This run uses the ASAP7 PDK with modified .lib files. The gates' delay, capacitance and power values were changed, so the results differ from those of the original ASAP7. The other PDK files (.lef, .gds, wire RC) are unchanged.

### src/rtl/hamming_encode_stream.sv
// Two-stage streaming extended-Hamming (SECDED) encoder with valid/ready flow control,
// per-word XOR error injection and transfer/injection counters.
module hamming_encode_stream #(
  parameter  int DATA_WIDTH  = 32,
  // Smallest r with 2^r >= DATA_WIDTH + r + 1; exact for DATA_WIDTH >= 4.
  localparam int ADDR_WIDTH  = $clog2(DATA_WIDTH + $clog2(DATA_WIDTH) + 1),
  localparam int CODE_BITS   = ADDR_WIDTH + 1,
  localparam int CODED_WIDTH = DATA_WIDTH + CODE_BITS
) (
  input  logic                   clk,
  input  logic                   rst,
  input  logic                   in_valid,
  output logic                   in_ready,
  input  logic [DATA_WIDTH-1:0]  in_data,
  input  logic [CODED_WIDTH-1:0] inj_mask,
  output logic                   out_valid,
  input  logic                   out_ready,
  output logic [CODED_WIDTH-1:0] out_data,
  output logic [15:0]            word_count,
  output logic [15:0]            inj_count
);

  // Scatter payload into non-power-of-2 positions and fill Hamming parity at 2^k; bit 0 left clear.
  function automatic logic [CODED_WIDTH-1:0] f_scatter_parity(input logic [DATA_WIDTH-1:0] d);
    logic [CODED_WIDTH-1:0] c;
    logic                   p;
    int                     j;
    c = '0;
    j = 0;
    for (int pos = 1; pos < CODED_WIDTH; pos++) begin
      if ((pos & (pos - 1)) != 0) begin
        c[pos] = d[j];
        j++;
      end
    end
    for (int k = 0; k < ADDR_WIDTH; k++) begin
      p = 1'b0;
      for (int pos = 1; pos < CODED_WIDTH; pos++) begin
        if ((((pos >> k) & 1) == 1) && ((pos & (pos - 1)) != 0))
          p = p ^ c[pos];
      end
      c[1 << k] = p;
    end
    return c;
  endfunction

  // Overall parity over the finished Hamming word, then the injection mask on top.
  function automatic logic [CODED_WIDTH-1:0] f_seal(input logic [CODED_WIDTH-1:0] c,
                                                    input logic [CODED_WIDTH-1:0] m);
    logic [CODED_WIDTH-1:0] s;
    s    = c;
    s[0] = ^c[CODED_WIDTH-1:1];
    return s ^ m;
  endfunction

  logic                   w_adv1;
  logic                   w_adv2;
  logic                   w_out_fire;

  logic                   r_s1_valid;
  logic [CODED_WIDTH-1:0] r_s1_code;
  logic [CODED_WIDTH-1:0] r_s1_mask;
  logic                   r_s2_valid;
  logic                   r_s2_inj;
  logic [CODED_WIDTH-1:0] r_out_data;
  logic [15:0]            r_word_count;
  logic [15:0]            r_inj_count;

  assign w_adv2     = !r_s2_valid || out_ready;
  assign w_adv1     = !r_s1_valid || w_adv2;
  assign w_out_fire = r_s2_valid && out_ready;

  assign in_ready   = w_adv1 && !rst;
  assign out_valid  = r_s2_valid && !rst;
  assign out_data   = r_out_data;
  assign word_count = r_word_count;
  assign inj_count  = r_inj_count;

  always_ff @(posedge clk) begin
    if (rst) begin
      r_s1_valid   <= 1'b0;
      r_s2_valid   <= 1'b0;
      r_s2_inj     <= 1'b0;
      r_word_count <= '0;
      r_inj_count  <= '0;
    end else begin
      if (w_adv1) r_s1_valid <= in_valid;
      if (w_adv2) begin
        r_s2_valid <= r_s1_valid;
        r_s2_inj   <= r_s1_valid && (|r_s1_mask);
      end
      if (w_out_fire) begin
        r_word_count <= r_word_count + 16'd1;
        if (r_s2_inj) r_inj_count <= r_inj_count + 16'd1;
      end
    end
  end

  // Stage 1: scattered data + Hamming parity, mask captured alongside
  always_ff @(posedge clk) begin
    if (w_adv1 && in_valid) begin
      r_s1_code <= f_scatter_parity(in_data);
      r_s1_mask <= inj_mask;
    end
  end

  // Stage 2: overall parity and injection, held while downstream stalls
  always_ff @(posedge clk) begin
    if (rst) begin
      r_out_data <= '0;
    end else if (w_adv2 && r_s1_valid) begin
      r_out_data <= f_seal(r_s1_code, r_s1_mask);
    end
  end

endmodule

### config.mk
export PLATFORM = asap7
export DESIGN_NAME = hamming_encode_stream
export DESIGN_NICKNAME = d
export VERILOG_FILES = /design/src/rtl/hamming_encode_stream.sv
export SDC_FILE = /design/constraint.sdc
export NUM_CORES = 1
export LEC_CHECK = 0
export BUFFER_PORTS_ARGS = -buffer_cell BUFx4_ASAP7_75t_R
export CAP_MARGIN = 20
export CELL_PAD_IN_SITES_DETAIL_PLACEMENT = 0
export CELL_PAD_IN_SITES_GLOBAL_PLACEMENT = 2
export CORE_ASPECT_RATIO = 1.5
export CORE_UTILIZATION = 41
export CORNER = WC
export CTS_BUF_LIST = BUFx2_ASAP7_75t_R
export CTS_CLUSTER_DIAMETER = 30
export DETAILED_ROUTE_END_ITERATION = 16
export PLACE_DENSITY = 0.87
export SYNTH_ARGS = -nofsm -noshare
export SYNTH_HDL_FRONTEND = slang
export SYNTH_SLANG_ARGS = --single-unit
export WC_NLDM_LIB_FILES = /design/modified/asap7sc7p5t_AO_RVT_SS_nldm_211120.lib /design/modified/asap7sc7p5t_INVBUF_RVT_SS_nldm_220122.lib /design/modified/asap7sc7p5t_OA_RVT_SS_nldm_211120.lib /design/modified/asap7sc7p5t_SIMPLE_RVT_SS_nldm_211120.lib /design/modified/asap7sc7p5t_SEQ_RVT_SS_nldm_220123.lib
### constraint.sdc
# times in ps, capacitances in fF
create_clock -name clk -period 1550 [get_ports clk]
set_input_delay 77.5 -clock clk [delete_from_list [all_inputs] [get_ports clk]]
set_output_delay 77.5 -clock clk [all_outputs]
set_load 1 [all_outputs]
### asap7_excerpts/config.mk
# Excerpt of asap7/config.mk
# The design's config.mk overrides what is set with ?=.
export DONT_USE_CELLS          = *x1p*_ASAP7* *xp*_ASAP7*
export DONT_USE_CELLS          += SDF* ICG*
export IO_PLACER_H             ?= M4
export IO_PLACER_V             ?= M5
export MIN_ROUTING_LAYER       ?= M2
export MIN_CLK_ROUTING_LAYER   ?= M4
export MAX_ROUTING_LAYER       ?= M7
### asap7_excerpts/tech.lef
# Excerpt of asap7/lef/asap7_tech_1x_201209.lef
LAYER M1
  TYPE ROUTING ;
  DIRECTION VERTICAL ;
  PITCH 0.036 ;
  WIDTH 0.018 ;
END M1
LAYER M2
  TYPE ROUTING ;
  DIRECTION HORIZONTAL ;
  WIDTH 0.018 ;
  PITCH 0.045 0.036 ;
END M2
LAYER M3
  TYPE ROUTING ;
  DIRECTION VERTICAL ;
  PITCH 0.036 ;
  WIDTH 0.018 ;
END M3
LAYER M4
  TYPE ROUTING ;
  DIRECTION HORIZONTAL ;
  PITCH 0.048 ;
  WIDTH 0.024 ;
END M4
LAYER M5
  TYPE ROUTING ;
  DIRECTION VERTICAL ;
  PITCH 0.048 ;
  WIDTH 0.024 ;
END M5
LAYER M6
  TYPE ROUTING ;
  DIRECTION HORIZONTAL ;
  PITCH 0.064 ;
  WIDTH 0.032 ;
END M6
LAYER M7
  TYPE ROUTING ;
  DIRECTION VERTICAL ;
  PITCH 0.064 ;
  WIDTH 0.032 ;
  TYPE ROUTING ;
  DIRECTION VERTICAL ;
END M7
# Excerpt of asap7/lef/asap7sc7p5t_28_R_1x_220121a.lef
SITE asap7sc7p5t
  CLASS CORE ;
  SIZE 0.054 BY 0.270 ;
END asap7sc7p5t
### asap7_excerpts/setRC.tcl
# Excerpt of asap7/setRC.tcl
# kohm/um and fF/um, for estimates until the routed wires are extracted.
set_layer_rc -layer M2 -resistance 4.62311E-02 -capacitance 1.84542E-01
set_layer_rc -layer M3 -resistance 3.63251E-02 -capacitance 1.53955E-01
set_layer_rc -layer M4 -resistance 2.03083E-02 -capacitance 1.89434E-01
set_layer_rc -layer M5 -resistance 1.93005E-02 -capacitance 1.71593E-01
set_layer_rc -layer M6 -resistance 1.18619E-02 -capacitance 1.76146E-01
set_layer_rc -layer M7 -resistance 1.25311E-02 -capacitance 1.47030E-01
set_wire_rc -signal -resistance 3.23151E-02 -capacitance 1.73323E-01
set_wire_rc -clock -resistance 5.13971E-02 -capacitance 1.44549E-01
### asap7_excerpts/modified/cells.lib
/* Modified .lib (not the original ASAP7 values) */
/* Excerpt of the modified library that the flow read. It holds, for a selection of cell families,
   the type with the most total area after synthesis (run 1). Some cells of the worst setup path
   after layout (run 1) are included. Some of that path's arcs have their delay table, with only the
   index points near the path's slews and loads. Of an arc's conditions, only those that set its
   delay on the path are kept. Further tables are examples, with their first few index points only.
   Units and nominal conditions, the same in each file, are given once. Other cells, attributes and
   tables are omitted. */
/* /design/modified/asap7sc7p5t_AO_RVT_SS_nldm_211120.lib (modified) */
library (asap7sc7p5t_AO_RVT_SS_nldm_211120) {
  delay_model : table_lookup;
  capacitive_load_unit (1,ff);
  leakage_power_unit : "1pW";
  time_unit : "1ps";
  voltage_unit : "1V";
  input_threshold_pct_fall : 50;
  input_threshold_pct_rise : 50;
  nom_voltage : 0.63;
  output_threshold_pct_fall : 50;
  output_threshold_pct_rise : 50;
  slew_lower_threshold_pct_fall : 10;
  slew_lower_threshold_pct_rise : 10;
  slew_upper_threshold_pct_fall : 90;
  slew_upper_threshold_pct_rise : 90;
  lu_table_template (delay_template_7x7_x1) {
    variable_1 : input_net_transition;
    variable_2 : total_output_net_capacitance;
  }
  cell (AO21x1_ASAP7_75t_R) {
    area : 0.08748;
    leakage_power () {
      value : 765.874;
    }
    pin (Y) {
      direction : output;
      function : "(A1 * A2) + (B)";
      max_capacitance : 46.08;
      timing () {
        related_pin : "A1";
        timing_sense : positive_unate;
        timing_type : combinational;
        cell_rise (delay_template_7x7_x1) {
          index_1 ("5, 10");
          index_2 ("0.72, 1.44");
          values ( \
            "20.6055, 24.9903", \
            "21.66, 26.0473" \
          );
        }
      }
    }
    pin (A1) {
      direction : input;
      capacitance : 0.355009;
    }
    pin (A2) {
      direction : input;
      capacitance : 0.364494;
    }
    pin (B) {
      direction : input;
      capacitance : 0.365107;
    }
  }
}
/* /design/modified/asap7sc7p5t_INVBUF_RVT_SS_nldm_220122.lib (modified) */
library (asap7sc7p5t_INVBUF_RVT_SS_nldm_211120) {
  lu_table_template (delay_template_7x7_x1) {
    variable_1 : input_net_transition;
    variable_2 : total_output_net_capacitance;
  }
  power_lut_template (power_template_7x7_x1) {
    variable_1 : input_transition_time;
    variable_2 : total_output_net_capacitance;
  }
  cell (BUFx2_ASAP7_75t_R) {
    area : 0.0729;
    leakage_power () {
      value : 942.95;
    }
    pin (Y) {
      direction : output;
      function : "A";
      max_capacitance : 92.16;
      timing () {
        related_pin : "A";
        timing_sense : positive_unate;
        timing_type : combinational;
        cell_rise (delay_template_7x7_x1) {
          index_1 ("5, 10, 20");
          index_2 ("1.44, 2.88, 5.76");
          values ( \
            "22.2105, 27.0314, 35.8225", \
            "23.9368, 28.7793, 37.48", \
            "27.2063, 32.0051, 40.8043" \
          );
        }
      }
      internal_power () {
        related_pin : "A";
        rise_power (power_template_7x7_x1) {
          index_1 ("5, 10");
          index_2 ("1.44, 2.88");
          values ( \
            "0.110917, 0.115969", \
            "0.109383, 0.114266" \
          );
        }
      }
    }
    pin (A) {
      direction : input;
      capacitance : 0.379875;
    }
  }
  cell (INVx1_ASAP7_75t_R) {
    area : 0.04374;
    leakage_power () {
      value : 445.51;
    }
    pin (Y) {
      direction : output;
      function : "!A";
      max_capacitance : 46.08;
      timing () {
        related_pin : "A";
        timing_sense : negative_unate;
        timing_type : combinational;
        cell_rise (delay_template_7x7_x1) {
          index_1 ("5, 10");
          index_2 ("0.72, 1.44");
          values ( \
            "10.6316, 15.6469", \
            "12.5249, 17.5749" \
          );
        }
      }
    }
    pin (A) {
      direction : input;
      capacitance : 0.480376;
    }
  }
}
/* /design/modified/asap7sc7p5t_OA_RVT_SS_nldm_211120.lib (modified) */
library (asap7sc7p5t_OA_RVT_SS_nldm_211120) {
  lu_table_template (delay_template_7x7_x1) {
    variable_1 : input_net_transition;
    variable_2 : total_output_net_capacitance;
  }
  cell (OA211x2_ASAP7_75t_R) {
    area : 0.11664;
    leakage_power () {
      value : 1481.52;
    }
    pin (Y) {
      direction : output;
      function : "(A1 * B * C) + (A2 * B * C)";
      max_capacitance : 92.16;
      timing () {
        related_pin : "A1";
        timing_sense : positive_unate;
        timing_type : combinational;
        cell_rise (delay_template_7x7_x1) {
          index_1 ("5, 10");
          index_2 ("1.44, 2.88");
          values ( \
            "49.9407, 58.5531", \
            "51.7722, 60.3635" \
          );
        }
      }
    }
    pin (A1) {
      direction : input;
      capacitance : 0.339388;
    }
    pin (A2) {
      direction : input;
      capacitance : 0.361052;
    }
    pin (B) {
      direction : input;
      capacitance : 0.273706;
    }
    pin (C) {
      direction : input;
      capacitance : 0.281367;
    }
  }
}
/* /design/modified/asap7sc7p5t_SIMPLE_RVT_SS_nldm_211120.lib (modified) */
library (asap7sc7p5t_SIMPLE_RVT_SS_nldm_211120) {
  lu_table_template (delay_template_7x7_x1) {
    variable_1 : input_net_transition;
    variable_2 : total_output_net_capacitance;
  }
  power_lut_template (power_template_7x7_x1) {
    variable_1 : input_transition_time;
    variable_2 : total_output_net_capacitance;
  }
  cell (AND2x4_ASAP7_75t_R) {
    area : 0.1458;
    pin (Y) {
      direction : output;
      function : "(A * B)";
      max_capacitance : 184.32;
      timing () {
        related_pin : "B";
        timing_sense : positive_unate;
        timing_type : combinational;
        cell_fall (delay_template_7x7_x1) {
          index_1 ("20, 40, 80");
          index_2 ("2.88, 5.76");
          values ( \
            "31.771, 36.3006", \
            "38.7054, 43.1146", \
            "49.3256, 54.1316" \
          );
        }
      }
    }
    pin (A) {
      direction : input;
      capacitance : 0.838475;
    }
    pin (B) {
      direction : input;
      capacitance : 0.805088;
    }
  }
  cell (AND3x1_ASAP7_75t_R) {
    area : 0.08748;
    leakage_power () {
      value : 1206.24;
    }
    pin (Y) {
      direction : output;
      function : "(A * B * C)";
      max_capacitance : 46.08;
    }
    pin (A) {
      direction : input;
      capacitance : 0.482828;
    }
    pin (B) {
      direction : input;
      capacitance : 0.449797;
    }
    pin (C) {
      direction : input;
      capacitance : 0.449102;
    }
  }
  cell (NAND2x1_ASAP7_75t_R) {
    area : 0.08748;
    leakage_power () {
      value : 713.93;
    }
    pin (Y) {
      direction : output;
      function : "(!A) + (!B)";
      max_capacitance : 46.08;
      timing () {
        related_pin : "A";
        timing_sense : negative_unate;
        timing_type : combinational;
        cell_rise (delay_template_7x7_x1) {
          index_1 ("5, 10, 20");
          index_2 ("0.72, 1.44, 2.88");
          values ( \
            "16.1529, 21.2748, 31.3027", \
            "17.9272, 23.0931, 33.1626", \
            "21.7448, 26.8793, 36.9491" \
          );
        }
      }
    }
    pin (A) {
      direction : input;
      capacitance : 0.82316;
    }
    pin (B) {
      direction : input;
      capacitance : 0.822755;
    }
  }
  cell (NOR2x1_ASAP7_75t_R) {
    area : 0.08748;
    leakage_power () {
      value : 703.316;
    }
    pin (Y) {
      direction : output;
      function : "(!A * !B)";
      max_capacitance : 46.08;
      timing () {
        related_pin : "A";
        timing_sense : negative_unate;
        timing_type : combinational;
        cell_rise (delay_template_7x7_x1) {
          index_1 ("5, 10, 20");
          index_2 ("0.72, 1.44");
          values ( \
            "19.5226, 26.0327", \
            "21.8075, 28.366", \
            "25.7631, 32.3705" \
          );
        }
      }
    }
    pin (A) {
      direction : input;
      capacitance : 0.667546;
    }
    pin (B) {
      direction : input;
      capacitance : 0.678514;
    }
  }
  cell (OR4x1_ASAP7_75t_R) {
    area : 0.10206;
    leakage_power () {
      value : 805.701;
    }
    pin (Y) {
      direction : output;
      function : "(A) + (B) + (C) + (D)";
      max_capacitance : 46.08;
      timing () {
        related_pin : "B";
        timing_sense : positive_unate;
        timing_type : combinational;
        cell_fall (delay_template_7x7_x1) {
          index_1 ("40, 80");
          index_2 ("0.72, 1.44, 2.88");
          values ( \
            "78.9227, 87.1915, 100.439", \
            "89.1522, 97.6164, 111.004" \
          );
        }
      }
    }
    pin (A) {
      direction : input;
      capacitance : 0.393331;
    }
    pin (B) {
      direction : input;
      capacitance : 0.362015;
    }
    pin (C) {
      direction : input;
      capacitance : 0.359156;
    }
    pin (D) {
      direction : input;
      capacitance : 0.372712;
    }
  }
  cell (OR4x2_ASAP7_75t_R) {
    area : 0.11664;
    pin (Y) {
      direction : output;
      function : "(A) + (B) + (C) + (D)";
      max_capacitance : 92.16;
      timing () {
        related_pin : "D";
        timing_sense : positive_unate;
        timing_type : combinational;
        cell_fall (delay_template_7x7_x1) {
          index_1 ("40, 80");
          index_2 ("1.44, 2.88, 5.76");
          values ( \
            "100.353, 109.95, 124.928", \
            "107.913, 117.516, 132.417" \
          );
        }
      }
    }
    pin (A) {
      direction : input;
      capacitance : 0.392208;
    }
    pin (B) {
      direction : input;
      capacitance : 0.360515;
    }
    pin (C) {
      direction : input;
      capacitance : 0.358831;
    }
    pin (D) {
      direction : input;
      capacitance : 0.371532;
    }
  }
  cell (OR5x1_ASAP7_75t_R) {
    area : 0.11664;
    pin (Y) {
      direction : output;
      function : "(A) + (B) + (C) + (D) + (E)";
      max_capacitance : 46.08;
      timing () {
        related_pin : "E";
        timing_sense : positive_unate;
        timing_type : combinational;
        cell_fall (delay_template_7x7_x1) {
          index_1 ("40, 80");
          index_2 ("1.44, 2.88");
          values ( \
            "109.875, 124.555", \
            "116.621, 131.24" \
          );
        }
      }
    }
    pin (A) {
      direction : input;
      capacitance : 0.342971;
    }
    pin (B) {
      direction : input;
      capacitance : 0.308665;
    }
    pin (C) {
      direction : input;
      capacitance : 0.307568;
    }
    pin (D) {
      direction : input;
      capacitance : 0.308477;
    }
    pin (E) {
      direction : input;
      capacitance : 0.334886;
    }
  }
  cell (XNOR2x1_ASAP7_75t_R) {
    area : 0.17496;
    pin (Y) {
      direction : output;
      function : "(A * B) + (!A * !B)";
      max_capacitance : 46.08;
      timing () {
        related_pin : "B";
        timing_sense : positive_unate;
        timing_type : combinational;
        when : "A";
        cell_fall (delay_template_7x7_x1) {
          index_1 ("40, 80, 160");
          index_2 ("0.72, 1.44");
          values ( \
            "59.5278, 65.4139", \
            "74.5112, 80.5463", \
            "94.708, 101.245" \
          );
        }
      }
    }
    pin (A) {
      direction : input;
      capacitance : 1.10055;
    }
    pin (B) {
      direction : input;
      capacitance : 1.10752;
    }
  }
  cell (XNOR2x2_ASAP7_75t_R) {
    area : 0.16038;
    leakage_power () {
      value : 3083.16;
    }
    pin (Y) {
      direction : output;
      function : "(A * B) + (!A * !B)";
      max_capacitance : 92.16;
      internal_power () {
        related_pin : "B";
        when : "!A";
        rise_power (power_template_7x7_x1) {
          index_1 ("5, 10");
          index_2 ("1.44, 2.88, 5.76");
          values ( \
            "0.463041, 0.469648, 0.476043", \
            "0.458804, 0.465271, 0.471691" \
          );
        }
      }
    }
    pin (A) {
      direction : input;
      capacitance : 0.712731;
    }
    pin (B) {
      direction : input;
      capacitance : 0.678445;
    }
  }
}
/* /design/modified/asap7sc7p5t_SEQ_RVT_SS_nldm_220123.lib (modified) */
library (asap7sc7p5t_SEQ_RVT_SS_nldm_220123) {
  lu_table_template (delay_template_7x7) {
    variable_1 : input_net_transition;
    variable_2 : total_output_net_capacitance;
  }
  power_lut_template (passive_power_template_7x1) {
    variable_1 : input_transition_time;
  }
  cell (DFFHQNx1_ASAP7_75t_R) {
    area : 0.2916;
    leakage_power () {
      value : 1794.5;
    }
    pin (QN) {
      direction : output;
      function : "IQN";
      max_capacitance : 46.08;
      timing () {
        related_pin : "CLK";
        timing_sense : non_unate;
        timing_type : rising_edge;
        cell_fall (delay_template_7x7) {
          index_1 ("40, 80");
          index_2 ("1.44, 2.88, 5.76, 11.52");
          values ( \
            "91.2966, 104.643, 124.08, 155.899", \
            "102.14, 115.48, 134.915, 166.746" \
          );
        }
      }
    }
    pin (CLK) {
      direction : input;
      capacitance : 0.437705;
      internal_power () {
        when : "(!D * !QN)";
        fall_power (passive_power_template_7x1) {
          index_1 ("5, 10");
          values ( \
            "0.379094, 0.377327" \
          );
        }
      }
    }
    pin (D) {
      direction : input;
      capacitance : 0.514231;
    }
    ff (IQN,IQNN) {
      clocked_on : "CLK";
      next_state : "!D";
    }
  }
}
(results with the modified .lib)
## The excerpt's cells in the synthesized netlist (run 1)

Cells by type:

| cell | number | area of all instances (µm²) |
|---|---|---|
| DFFHQNx1 | 151 | 44.032 |
| XNOR2x2 | 93 | 14.915 |
| BUFx2 | 153 | 11.154 |
| NOR2x1 | 77 | 6.736 |
| AO21x1 | 76 | 6.648 |
| NAND2x1 | 58 | 5.074 |
| OA211x2 | 42 | 4.899 |
| INVx1 | 75 | 3.280 |
| AND3x1 | 21 | 1.837 |
| OR4x1 | 8 | 0.816 |
| OR4x2 | 4 | 0.467 |
| OR5x1 | 3 | 0.350 |
| XNOR2x1 | 1 | 0.175 |
| AND2x4 | 1 | 0.146 |
| types not in the excerpt (11) | 98 | 12.758 |
| all cells | 861 | 113.287 |

## Slew, load and delay along the final worst setup path (run 1)

Loads are pin plus wire capacitance. Wire resistance can move a delay away from a plain table lookup.

- Path kind: register -> register
- Clock arrival at the launching flip-flop: 114.1 ps

Arc by arc:

| cell | pins | edges | wire delay to the input (ps) | slew at the input (ps) | load capacitance (fF) | arc delay (ps) | output arrival (ps) |
|---|---|---|---|---|---|---|---|
| DFFHQNx1 | CLK to QN | rise to fall | 0.0 | 59.8 | 3.15 | 111.8 | 225.9 |
| OR4x1 | B to Y | fall to fall | 0.1 | 59.2 | 1.58 | 93.5 | 319.5 |
| OR4x2 | D to Y | fall to fall | 0.1 | 42.0 | 2.70 | 109.0 | 428.7 |
| OR4x2 | D to Y | fall to fall | 0.3 | 45.9 | 2.25 | 106.8 | 535.7 |
| OR4x2 | D to Y | fall to fall | 0.1 | 42.4 | 3.48 | 113.3 | 649.2 |
| OR5x1 | E to Y | fall to fall | 0.7 | 51.9 | 1.62 | 113.7 | 763.5 |
| XNOR2x1 | B to Y | fall to fall | 0.1 | 47.6 | 0.87 | 63.6 | 827.1 |
| AND2x4 | B to Y | fall to fall | 0.1 | 33.0 | 0.58 | 32.7 | 859.9 |

- Arrival time: 860.0 ps
- Data required time: 1,661.1 ps
- Slack: 801.2 ps

(results with the modified .lib)
==> reports/summary.md, run 1 <==
The starting density of the core was 41.4%. After detailed routing, the number of remaining DRC violations is 0. The number of global-route vias before repair was 6571; the number of clock sinks was 151. The standby leakage power was 1060 nW. The number of buffers inserted by port buffering works out to 147.

In this run the cell area of the synthesized design comes to 113 um^2. The logs give 78 for the quantity of hold-fixing buffers added after cts and 7.62% for the aggregate global-route resource usage. Power per cell area: 1700 nW/um^2. By instance count, the leading cell after synthesis is BUFx2. Cells fill 49.6% of the core in the end.

The run gives 273 um^2 as the area of the placeable core. The count of final hold-check violations is 0. For this run, the leading register cell type out of synthesis is DFFHQNx1.

At the worst endpoint, the required time is 1661 ps. STA puts the critical path data arrival time at 860 ps. The worst hold path passes through 3 cells. The setup path with the least slack is of type reg -> reg. The tools report the net count after synthesis as 936. For the final routed database, the setup TNS stands at 0 ps.

In this run the horizontal extent of the chip is 15.6 um. The top-level port count came out at 148. The site row count is 75. The first detailed-routing pass ran for 3 iterations. Detailed-routing wirelength on M2: 835 um.

The finished cells cover 136 um^2. Setup repair after global routing left no endpoint under its margin. Dividing the detail-routed wire length by the instance count gives 1.83 um. In the final design database the tool counted 1093 nets.

After synthesis, the netlist uses 25 different library cells. The worst hold path belongs to the class in -> reg. The logs give 142 for the violation count after the first detailed-routing iteration and 3330 um for the wire length of the first global-routing pass. The flow ran to the end, and the final reports show no timing, DRC or antenna violations.

In the post-synthesis netlist, the biggest area contributors are DFFHQNx1, XNOR2x2, BUFx2. Detailed placement ended at an HPWL of 1560 um. TritonCTS built the clock tree.

Entering global routing, the biggest net connects 148 pins. The antenna diode instance count is 0. The routed design has 2160 um of wire. The biggest area contributor in the post-synthesis netlist is DFFHQNx1. Hold is met by 17.8 ps. The number of instances in the synthesized netlist was 861; the number of warnings printed during yosys synthesis was 1.

The area of the die came out at 348 um^2. After layout, the worst path uses 48.3% of the clock period. The number of max-capacitance violations reported was 0. The maximum number of buffers from clock root to sink is 2. Minimum period implied by the final worst setup slack: 749 ps. The congestion estimate from routability-driven global placement came to 0.549. The maximum ir drop on the vdd rail came out at 0.774 mV. For the final database, setup skew stands at 13.2 ps. Derived from the worst setup path, the maximum achievable clock frequency is 1340 MHz.

STA classifies the critical path endpoint as a register. Across all register-to-register paths, the minimum setup slack is 801 ps. In the final layout, the share of cells above drive strength 1 is 51.6%.

The total length of routed M3 wires was 1090 um. Sorting the synthesized cells by how often they occur yields BUFx2, DFFHQNx1, XNOR2x2, NOR2x1, AO21x1. The number of max-slew violations in the final report came out at 0.

The residual overflow from global routing is 0. For the pin with the worst max-slew slack, the measured transition is 258 ps. Dividing the detail-routed via count by the number of cells gives 5.88.

STA classifies the critical path startpoint as a register. Clock latency on the worst-skew pair, taken at its later pin, is 115 ps. The run gives 4 as the count of H-tree levels built during CTS. In this run, post-CTS repair resized a total of 0 instances. Clock-pin slew was measured on the worst setup and hold paths at 60 ps.

Buffers inserted during clock tree synthesis total 17. Share of Yosys cell area claimed by the top area cell type: 38.9%. The count of nets left with antenna violations once routing finished came out at 0.

The worst slew slack as a fraction of its limit was 19.3%. The buffer cell driving the clock tree root is BUFx2. After synthesis, the share of flip-flops with an asynchronous set or reset is 0%. The number of cells on the worst reg-to-reg path was 7. The run gives 0 as the final setup violation count. In this run the post-CTS setup repair buffer count came out at 0. The mean instance size in the synthesized netlist works out to 0.132 um^2. Summed over all nets, wire length on M4 after detailed routing comes to 161 um.

Along the worst path, the maximum fanout reaches 6. The floorplan die height was 22.4 um; the sequential element share of the synthesized area was 38.9%. After detailed placement, the total cell area comes to 122 um^2. Relative to the synthesized area, the layout overhead comes to 19.6%. The run gives 6940 as the overall via count from detail_route.

The synthesized design contains 151 register bits.
## final timing paths
check | start | endpoint
max | word_count[1]$_SDFFE_PP0P_ | word_count[15]$_SDFFE_PP0P_
min | in_data[2] | r_s1_code[6]$_DFFE_PP_
max reg2reg | word_count[1]$_SDFFE_PP0P_ | word_count[15]$_SDFFE_PP0P_
min reg2reg | r_s1_valid$_SDFFE_PP0P_ | r_s2_valid$_SDFFE_PP0P_
## layout make-up
| class | instances | area [um^2] |
|---|---|---|
| fillers | 1400 | 138 |
| multi-input cells | 482 | 54.8 |
| flip-flops and latches | 151 | 44.0 |
| repair buffers | 291 | 25.7 |
| well taps | 150 | 4.37 |
| inverters | 75 | 3.30 |
| clock inverters | 15 | 2.04 |
| clock buffers | 17 | 1.24 |
## through the flow
stage / std cells / total power, mW / worst slack [ps]
after global routing: 1181 / 0.239 / 791
after detailed placement: 1008 / 0.184 / 812
after floorplan: 861 / 0.177 / 835
after CTS: 1118 / 0.231 / 801
final: 1181 / 0.230 / 801
after global placement: 1008 / 0.183 / 815
## flip-flops by register name, summed over array words and instances (netlist names)
name and flops:
r_s1_valid 1, inj_count 16, r_s1_code 38, r_s2_inj 1
r_s2_valid 1, word_count 16, r_s1_mask 39, out_data 39
## cells by family after synthesis
family / count (synthesis) / share of synthesized area [%]
buffers and inverters: 228 / 12.7
DFF: 151 / 38.9
xor gates and xnor gates: 142 / 20.1
and+or+nand+nor: 208 / 16.7
AOI/OAI and AO/OA: 132 / 11.6
## cell usage in the layout, fill, tap and decap left out, types with 3 or more instances in the layout
cell	count
INVx1	74
AO21x1	75
INVx5	3
BUFx6f	3
INVx4	3
OA21x2	3
BUFx4	147
XOR2x2	48
AND4x1	6
OR2x2	5
AND2x2	9
OA211x2	42
NAND2x1	58
INVx3	3
BUFx2	158
AND3x1	21
XNOR2x2	93
AOI21x1	3
OR3x1	9
OR4x2	4
OR4x1	8
OR5x1	3
NOR2x1	77
OAI21x1	7
DFFHQNx1	151
AND5x1	5
## worst max-delay path: stages (launching register included)
cell	delay (ps)
DFFHQNx1	112
OR4x1	93
OR4x2	109
OR4x2	107
OR4x2	113
OR5x1	114
XNOR2x1	64
AND2x4	33
## report_power, final
group	total (mW)	internal, mW	switching [mW]
clock	0.0469	0.0123	0.0346
combinational	0.0908	0.0682	0.0218
sequential	0.0928	0.0852	0.00736
## layer usage
layer	share of wire [%]	GRT usage, %	vias to the layer above
M1	-	-	2944
M3	50	15.4	307
M4	7.5	3.07	70
M6	0	0	0
M7	0	0	-
M2	39	15.9	3619
M5	3.4	2.98	0
No activity file was read; power rests on OpenSTA's default activity.
==> inputs of run 2 (changes only) <==
Settings changed: CORE_UTILIZATION 41 to 38, PLACE_DENSITY 0.87 to 0.81.
Clock period 1550 ps to 700 ps, I/O delays scaled along.
(results with the modified .lib)
==> reports/summary.md, run 2 (synthesized netlist as in run 1, its figures left out) <==
The most prevalent standard cell on the critical path was OR4x2 (unchanged). Minimum period implied by the final worst setup slack: 700 ps (was 749 ps). Data arrival at the endpoint of the critical path: 788 ps (was 860 ps). The run gives 92 (was 142) as the violation count after the first detailed-routing iteration.

The sum of buffers and inverters on the critical path is 0 (unchanged), and the count of H-tree levels built during CTS is 4 (unchanged). The relative contribution of sequential cells to total power is 40.6% (was 40.3%), and the maximum number of pins on one net before global-route repair is 148 (unchanged). The switching share of power came out at 26.9% (was 27.7%). The tools report the wire length reported by the detailed router as 2290 um (was 2160 um). The area of the placeable core came out at 296 um^2 (was 273 um^2). The maximum clock rate was 1430 MHz (was 1340 MHz). The aggregate global-route resource usage was 7.63% (was 7.62%); the critical-path maximum fanout was 6 (unchanged). For the overall via count from detail_route, the log shows 7432 (was 6940). The number of instances resized during post-cts repair was 0 (unchanged); the area of the die was 373 um^2 (was 348 um^2). The clock-pin slew on the worst setup and hold paths is 56 ps (was 60 ps), and the part of the total power dissipated in combinational logic is 41.3% (was 39.4%).

The tools report the proportion of power drawn by the clock network as 18.1% (was 20.3%). TritonCTS built the clock tree. The floorplan die height works out to 23.1 um (was 22.4 um).

The top-level port count came out at 148 (unchanged). The run gives 7329 (was 6571) as the number of global-route vias before repair. Part of the cycle the worst path needs: 100% (was 48.3%).

The maximum number of buffers from clock root to sink is 2 (unchanged), and the later-pin clock latency in the skew report is 111 ps (was 115 ps). The final cell area excluding filler cells was 142 um^2 (was 136 um^2); the final weighted congestion of routability-driven global placement was 0.535 (was 0.549). The slew of the pin with the lowest slew margin was 272 ps (was 258 ps).

The final reports fail on setup timing. The maximum ir drop on the vdd rail came out at 1.41 mV (was 0.774 mV). The critical path's top delay family was simple AND/OR/NAND/NOR gates (unchanged). The most common cell after layout, fill and taps aside was BUFx2 (unchanged). The run gives 15.0% (was 19.3%) as the worst slew slack as a fraction of its limit.

Setup repair after global routing could not meet its margin everywhere. The logs give 0 (unchanged) for the number of max-slew violations in the final report and 0 (unchanged) for the number of max-capacitance violations reported. Category of the worst setup path capture point: a register (unchanged). Critical path data required time: 788 ps (was 1661 ps).

Power per cell area: 3570 nW/um^2 (was 1700 nW/um^2). Post-layout worst setup margin: -0.265 ps (was 801 ps). The count of nets after finishing came out at 1184 (was 1093). The run gives 0 (unchanged) as the residual overflow from global routing. The number of setup buffers added after CTS came out at 0 (unchanged).

The run gives 0 (unchanged) as the residual antenna-violating net count after detailed routing. The count of final hold-check violations was 0 (unchanged); the wire length of the first global-routing pass was 3570 um (was 3330 um). The detailed-route wire length per cell works out to 1.79 um (was 1.83 um). Commonest non-fill, non-tap cells in the layout: BUFx2, DFFHQNx1, BUFx4 (unchanged).

For the detailed placer's ending HPWL, the log shows 1650 um (was 1560 um). Classification of the worst-slack hold path: in -> reg (unchanged). The tools report the number of clock sinks as 151 (unchanged). Die extent in x: 16.1 um (was 15.6 um). Final setup violation count: 1 (was 0). The average via count per standard cell is 5.82 (was 5.88), and the growth of design area from synthesis to finish is 25.2% (was 19.6%). The delay contributed by the slowest stage of the critical path was 112 ps (was 114 ps); the internal power was 0.369 mW (was 0.166 mW). The switching power came out at 0.136 mW (was 0.0637 mW).

For the site row count, the log shows 78 (was 75). The number of buffers inserted by port buffering is 147 (unchanged). For the minimum hold slack, the log shows 18.7 ps (was 17.8 ps). For the total iterations of the first detailed-routing run, the log shows 4 (was 3). The tools report the clock buffer count from CTS as 17 (unchanged). The tools report the clock skew as 10.9 ps (was 13.2 ps). Slowest cell on the critical path: OR4x2 (was OR5x1).

The logs give 38.3% (was 41.4%) for the starting density of the core and 1110 nW (was 1060 nW) for the standby leakage power. The buffer cell driving the clock tree root is BUFx2 (unchanged). The tools report the DRC violation count after routing as 0 (unchanged).

The startpoint type of the worst setup path was a register (unchanged). Critical path cell sequence: OR4x1 > OR4x2 > OR4x2 > OR4x2 > OR5x1 > XNOR2x1 > AND2x4 (unchanged). The flow ran to the end, but the final reports show violations. The share of post-route cells with drive strength above 1 is 55.1% (was 51.6%). For the antenna diode instance count, the log shows 0 (unchanged). The placed standard-cell area was 123 um^2 (was 122 um^2). The critical path class is reg -> reg (unchanged).
## run 2: layout make-up
cell class,count,area [um^2]
Fill cell,1613,154
Multi-Input combinational cell,482,54.8
Sequential cell,151,44.0
Timing Repair Buffer,382,32.9
Tap cell,156,4.55
Inverter,75,3.30
Clock buffer,17,1.24
Clock inverter,14,1.01
## run 2: worst paths after layout
path              cells past startpoint                       start  slack [ps]                     endpoint
setup / recovery                      7  word_count[0]$_SDFFE_PP0P_        -0.3  word_count[15]$_SDFFE_PP0P_
hold / removal                        5                 inj_mask[9]          19       r_s1_mask[9]$_DFFE_PP_
setup reg to reg                      7  word_count[0]$_SDFFE_PP0P_        -0.3  word_count[15]$_SDFFE_PP0P_
hold reg to reg                       2     r_s1_valid$_SDFFE_PP0P_          98      r_s2_valid$_SDFFE_PP0P_
## run 2: worst min-delay path, cell delays in order
cell    delay [ps]
BUFx2           21
BUFx4           33
BUFx2           25
AO21x1          24
BUFx2           24
## run 2: through the flow
stage / worst slack, ps / instances / util (%) / TNS, ps / total power [mW]
6_report: -0.265 / 1277 / 48.0 / -0.265 / 0.506
5_1_grt: -13.2 / 1277 / 48.0 / -13.2 / 0.526
4_1_cts: 2.78 / 1264 / 47.6 / 0 / 0.509
3_5_place_dp: 11.6 / 1021 / 41.7 / 0 / 0.406
3_3_place_gp: 13.7 / 1021 / 41.7 / 0 / 0.405
2_1_floorplan: 1.22 / 861 / - / 0 / 0.390
## run 2: metal layers
metal  global-route usage [%]  wire length, um
M5                       3.05               92
M4                       2.39              138
M6                          0                0
M7                          0                0
M2                       15.1              866
M3                       16.5             1190
## run 2: power by group through the flow
stage,Sequential (mW),Combinational (mW),Clock [mW]
floorplan,0.209,0.181,0
global placement,0.212,0.193,0
detailed placement,0.213,0.193,0
CTS,0.206,0.210,0.0940
global route,0.207,0.218,0.101
finish,0.205,0.209,0.0918
## run 2: what timing repair did
action                                 4_1_cts  5_1_grt
setup endpoints to repair                    0        1
endpoints found under the hold margin       89       11
hold buffers                               212       13
==> inputs of run 3 (changes only) <==
Settings changed: CORE_ASPECT_RATIO 1.5 to 0.5.
(results with the modified .lib)
==> reports/summary.md, run 3 (synthesized netlist as in run 1, its figures left out) <==
Commonest non-fill, non-tap cells in the layout: BUFx2, DFFHQNx1, BUFx4 (unchanged). The maximum ir drop on the vdd rail was 1.54 mV (was 1.41 mV). The register-to-register setup slack was 5 ps (was -0.3 ps). The part of the cycle the worst path needs was 99.3% (was 100%); the count of nets after finishing was 1198 (was 1184). Setup repair after global routing could not meet its margin everywhere.

The number of inserted filler cells in the final layout is 1467 (was 1613). The DRC violation count after routing was 0 (unchanged); the worst slew slack as a fraction of its limit was 31.0% (was 15.0%). Clock-pin slew on the worst setup and hold paths: 59 ps (was 56 ps). The category of the worst setup path capture point was a register (unchanged).

The data arrival at the endpoint of the critical path came out at 788 ps (about the same). The count of final hold-check violations is 0 (unchanged). The most common cell after layout, fill and taps aside was BUFx2 (unchanged). The tools report the detailed placer's ending HPWL as 1600 um (was 1650 um). The run gives 2 (unchanged) as the maximum number of buffers from clock root to sink.

The tools report the buffer cell driving the clock tree root as BUFx2 (unchanged). Worst-case hold path end point: r_s1_mask[33]$_DFFE_PP_ (was r_s1_mask[9]$_DFFE_PP_). The classification of the worst-slack hold path was in -> reg (unchanged). The run gives 17 (unchanged) as the clock buffer count from CTS.

Critical path cell sequence: OR4x1 > OR4x2 > OR4x2 > OR4x2 > OR5x1 > XNOR2x1 > AND2x4 (unchanged). The launch point of the critical path was word_count[3]$_SDFFE_PP0P_ (was word_count[0]$_SDFFE_PP0P_). The final weighted congestion of routability-driven global placement was 0.539 (was 0.535); the later-pin clock latency in the skew report was 112 ps (was 111 ps). The run finished with clean final reports.

For the footprint of the multi-input gates, the log shows 54.8 um^2 (unchanged). The residual overflow from global routing came out at 0 (unchanged). Area of the placeable core: 289 um^2 (was 296 um^2).

The number of buffers inserted by port buffering came out at 147 (unchanged). The register area came out at 44.0 um^2 (unchanged). Number of global-route vias before repair: 7571 (was 7329). The tools report the startpoint type of the worst setup path as a register (unchanged). The overall via count from detail_route was 7697 (was 7432); the die extent in x was 26.4 um (was 16.1 um).

The top-level port count was 148 (unchanged); the violation count after the first detailed-routing iteration was 121 (was 92). The number of instances resized during post-cts repair was 0 (unchanged); the minimum period implied by the final worst setup slack was 695 ps (was 700 ps). The power per cell area was 3640 nW/um^2 (was 3570 nW/um^2).

TritonCTS built the clock tree. The final setup violation count was 0 (was 1); the number of max-slew violations in the final report was 0 (unchanged). Most prevalent standard cell on the critical path: OR4x2 (unchanged).

The count of H-tree levels built during CTS is 4 (unchanged), and the starting density of the core is 39.2% (was 38.3%). The delay contributed by the slowest stage of the critical path was 108 ps (was 112 ps). The post-layout total power was 0.514 mW (was 0.506 mW); the total iterations of the first detailed-routing run was 4 (unchanged). The launch instance of the worst min-delay path was inj_mask[33] (was inj_mask[9]). The tools report the reg-to-reg critical path startpoint as word_count[3]$_SDFFE_PP0P_ (was word_count[0]$_SDFFE_PP0P_).

The critical-path maximum fanout works out to 5 (was 6). The logs give 0 (unchanged) for the antenna diode instance count and 792 ps (was 788 ps) for the critical path data required time. The average via count per standard cell is 6.29 (was 5.82), and the summed negative setup slack over all endpoints is 0 ps (was -0.265 ps). The number of max-capacitance violations reported is 0 (unchanged). The detailed-route wire length per cell works out to 1.86 um (was 1.79 um). The run gives 3560 um (was 3570 um) as the wire length of the first global-routing pass. The tools report the maximum number of pins on one net before global-route repair as 78 (was 148). The wire length reported by the detailed router is 2270 um (was 2290 um).

Number of cells on the worst reg-to-reg path: 7 (unchanged). The site row count is 44 (was 78). Critical path class: reg -> reg (unchanged). The residual antenna-violating net count after detailed routing is 0 (unchanged), and the floorplan die height is 14.2 um (was 23.1 um).

The area of the die was 375 um^2 (was 373 um^2); the number of clock sinks was 151 (unchanged). Clock skew: 12.0 ps (was 10.9 ps). The standby leakage power was 1120 nW (was 1110 nW); the cell depth of the worst hold path was 5 (unchanged). The share of post-route cells with drive strength above 1 came out at 56.0% (was 55.1%). The tools report the endpoint of the worst register-to-register path as word_count[15]$_SDFFE_PP0P_ (unchanged). The aggregate global-route resource usage is 7.49% (was 7.63%), and the growth of design area from synthesis to finish is 24.9% (was 25.2%). The run gives 1440 MHz (was 1430 MHz) as the maximum clock rate. The slowest cell on the critical path was OR4x2 (unchanged).

The slew of the pin with the lowest slew margin works out to 221 ps (was 272 ps).
[run 3: cell types whose count changed in the layout (fill, tap and decap cells not counted)]
cell          delta
BUFx2           +12
BUFx6f           +2
INVx5            +3
INVx2            +1
INVx1            -3
INVx3            -3
CKINVDCx5p33     +1
INVx6            -2
INVx4            +4
[run 3: worst max path at each step]
stage,slack (ps),cells after the start,to
floorplan,1,7,word_count[15]$_SDFFE_PP0P_
global placement,-8,7,word_count[15]$_SDFFE_PP0P_
detailed placement,-18,7,word_count[15]$_SDFFE_PP0P_
CTS,-9,7,word_count[15]$_SDFFE_PP0P_
global route,-13,7,word_count[15]$_SDFFE_PP0P_
finish,5,7,word_count[15]$_SDFFE_PP0P_
[run 3: final cells by class]
type	count	share of cell area (%)
Clock buffer	17	0.876
Clock inverter	15	1.03
Inverter	75	2.33
Multi-Input combinational cell	482	38.8
Sequential cell	151	31.1
Tap cell	88	1.81
Timing Repair Buffer	396	24.1
[run 3: stage by stage]
stage	hold WS [ps]	utilization (%)	setup WS [ps]	cells	area [um^2]
2_1_floorplan	37.8	-	1.22	861	113
3_3_place_gp	67.4	41.8	-7.92	951	121
3_5_place_dp	66.5	41.8	-18.4	951	121
4_1_cts	-53.1	47.9	-9.20	1185	138
5_1_grt	0.0816	48.9	-12.6	1224	141
6_report	16.4	48.9	4.60	1224	141
[run 3: worst max-delay path: cells and delay by family (launching register included)]
| kind | cells | cell delay [ps] |
|---|---|---|
| xor gates and xnor gates | 1 | 43 |
| DFF | 1 | 96 |
| and+or+nand+nor | 6 | 537 |
[run 3: power by group]
part,internal (mW),leakage [nW],switching (mW)
combinational,0.158,856,0.0514
sequential,0.189,246,0.0167
clock,0.0248,20.3,0.0737
[run 3: metal layers]
layer	vias to the layer above	global-route usage, %	part of all wire [%]	routed length [um]
M6	0	0	0	0
M7	-	0	0	0
M2	4096	16.4	42	944
M4	129	2.50	5.8	131
M1	3153	-	-	-
M3	319	14.7	47	1070
M5	0	2.94	5.5	124
[run 3: timing repair]
| action | in CTS | in global routing |
|---|---|---|
| hold buffers | 200 | 37 |
| setup buffers | 2 | 2 |
| pin swaps | 6 | 6 |
| gates cloned | 0 | 0 |
| hold endpoints to repair | 79 | 29 |
| endpoints found under the setup margin | 2 | 2 |
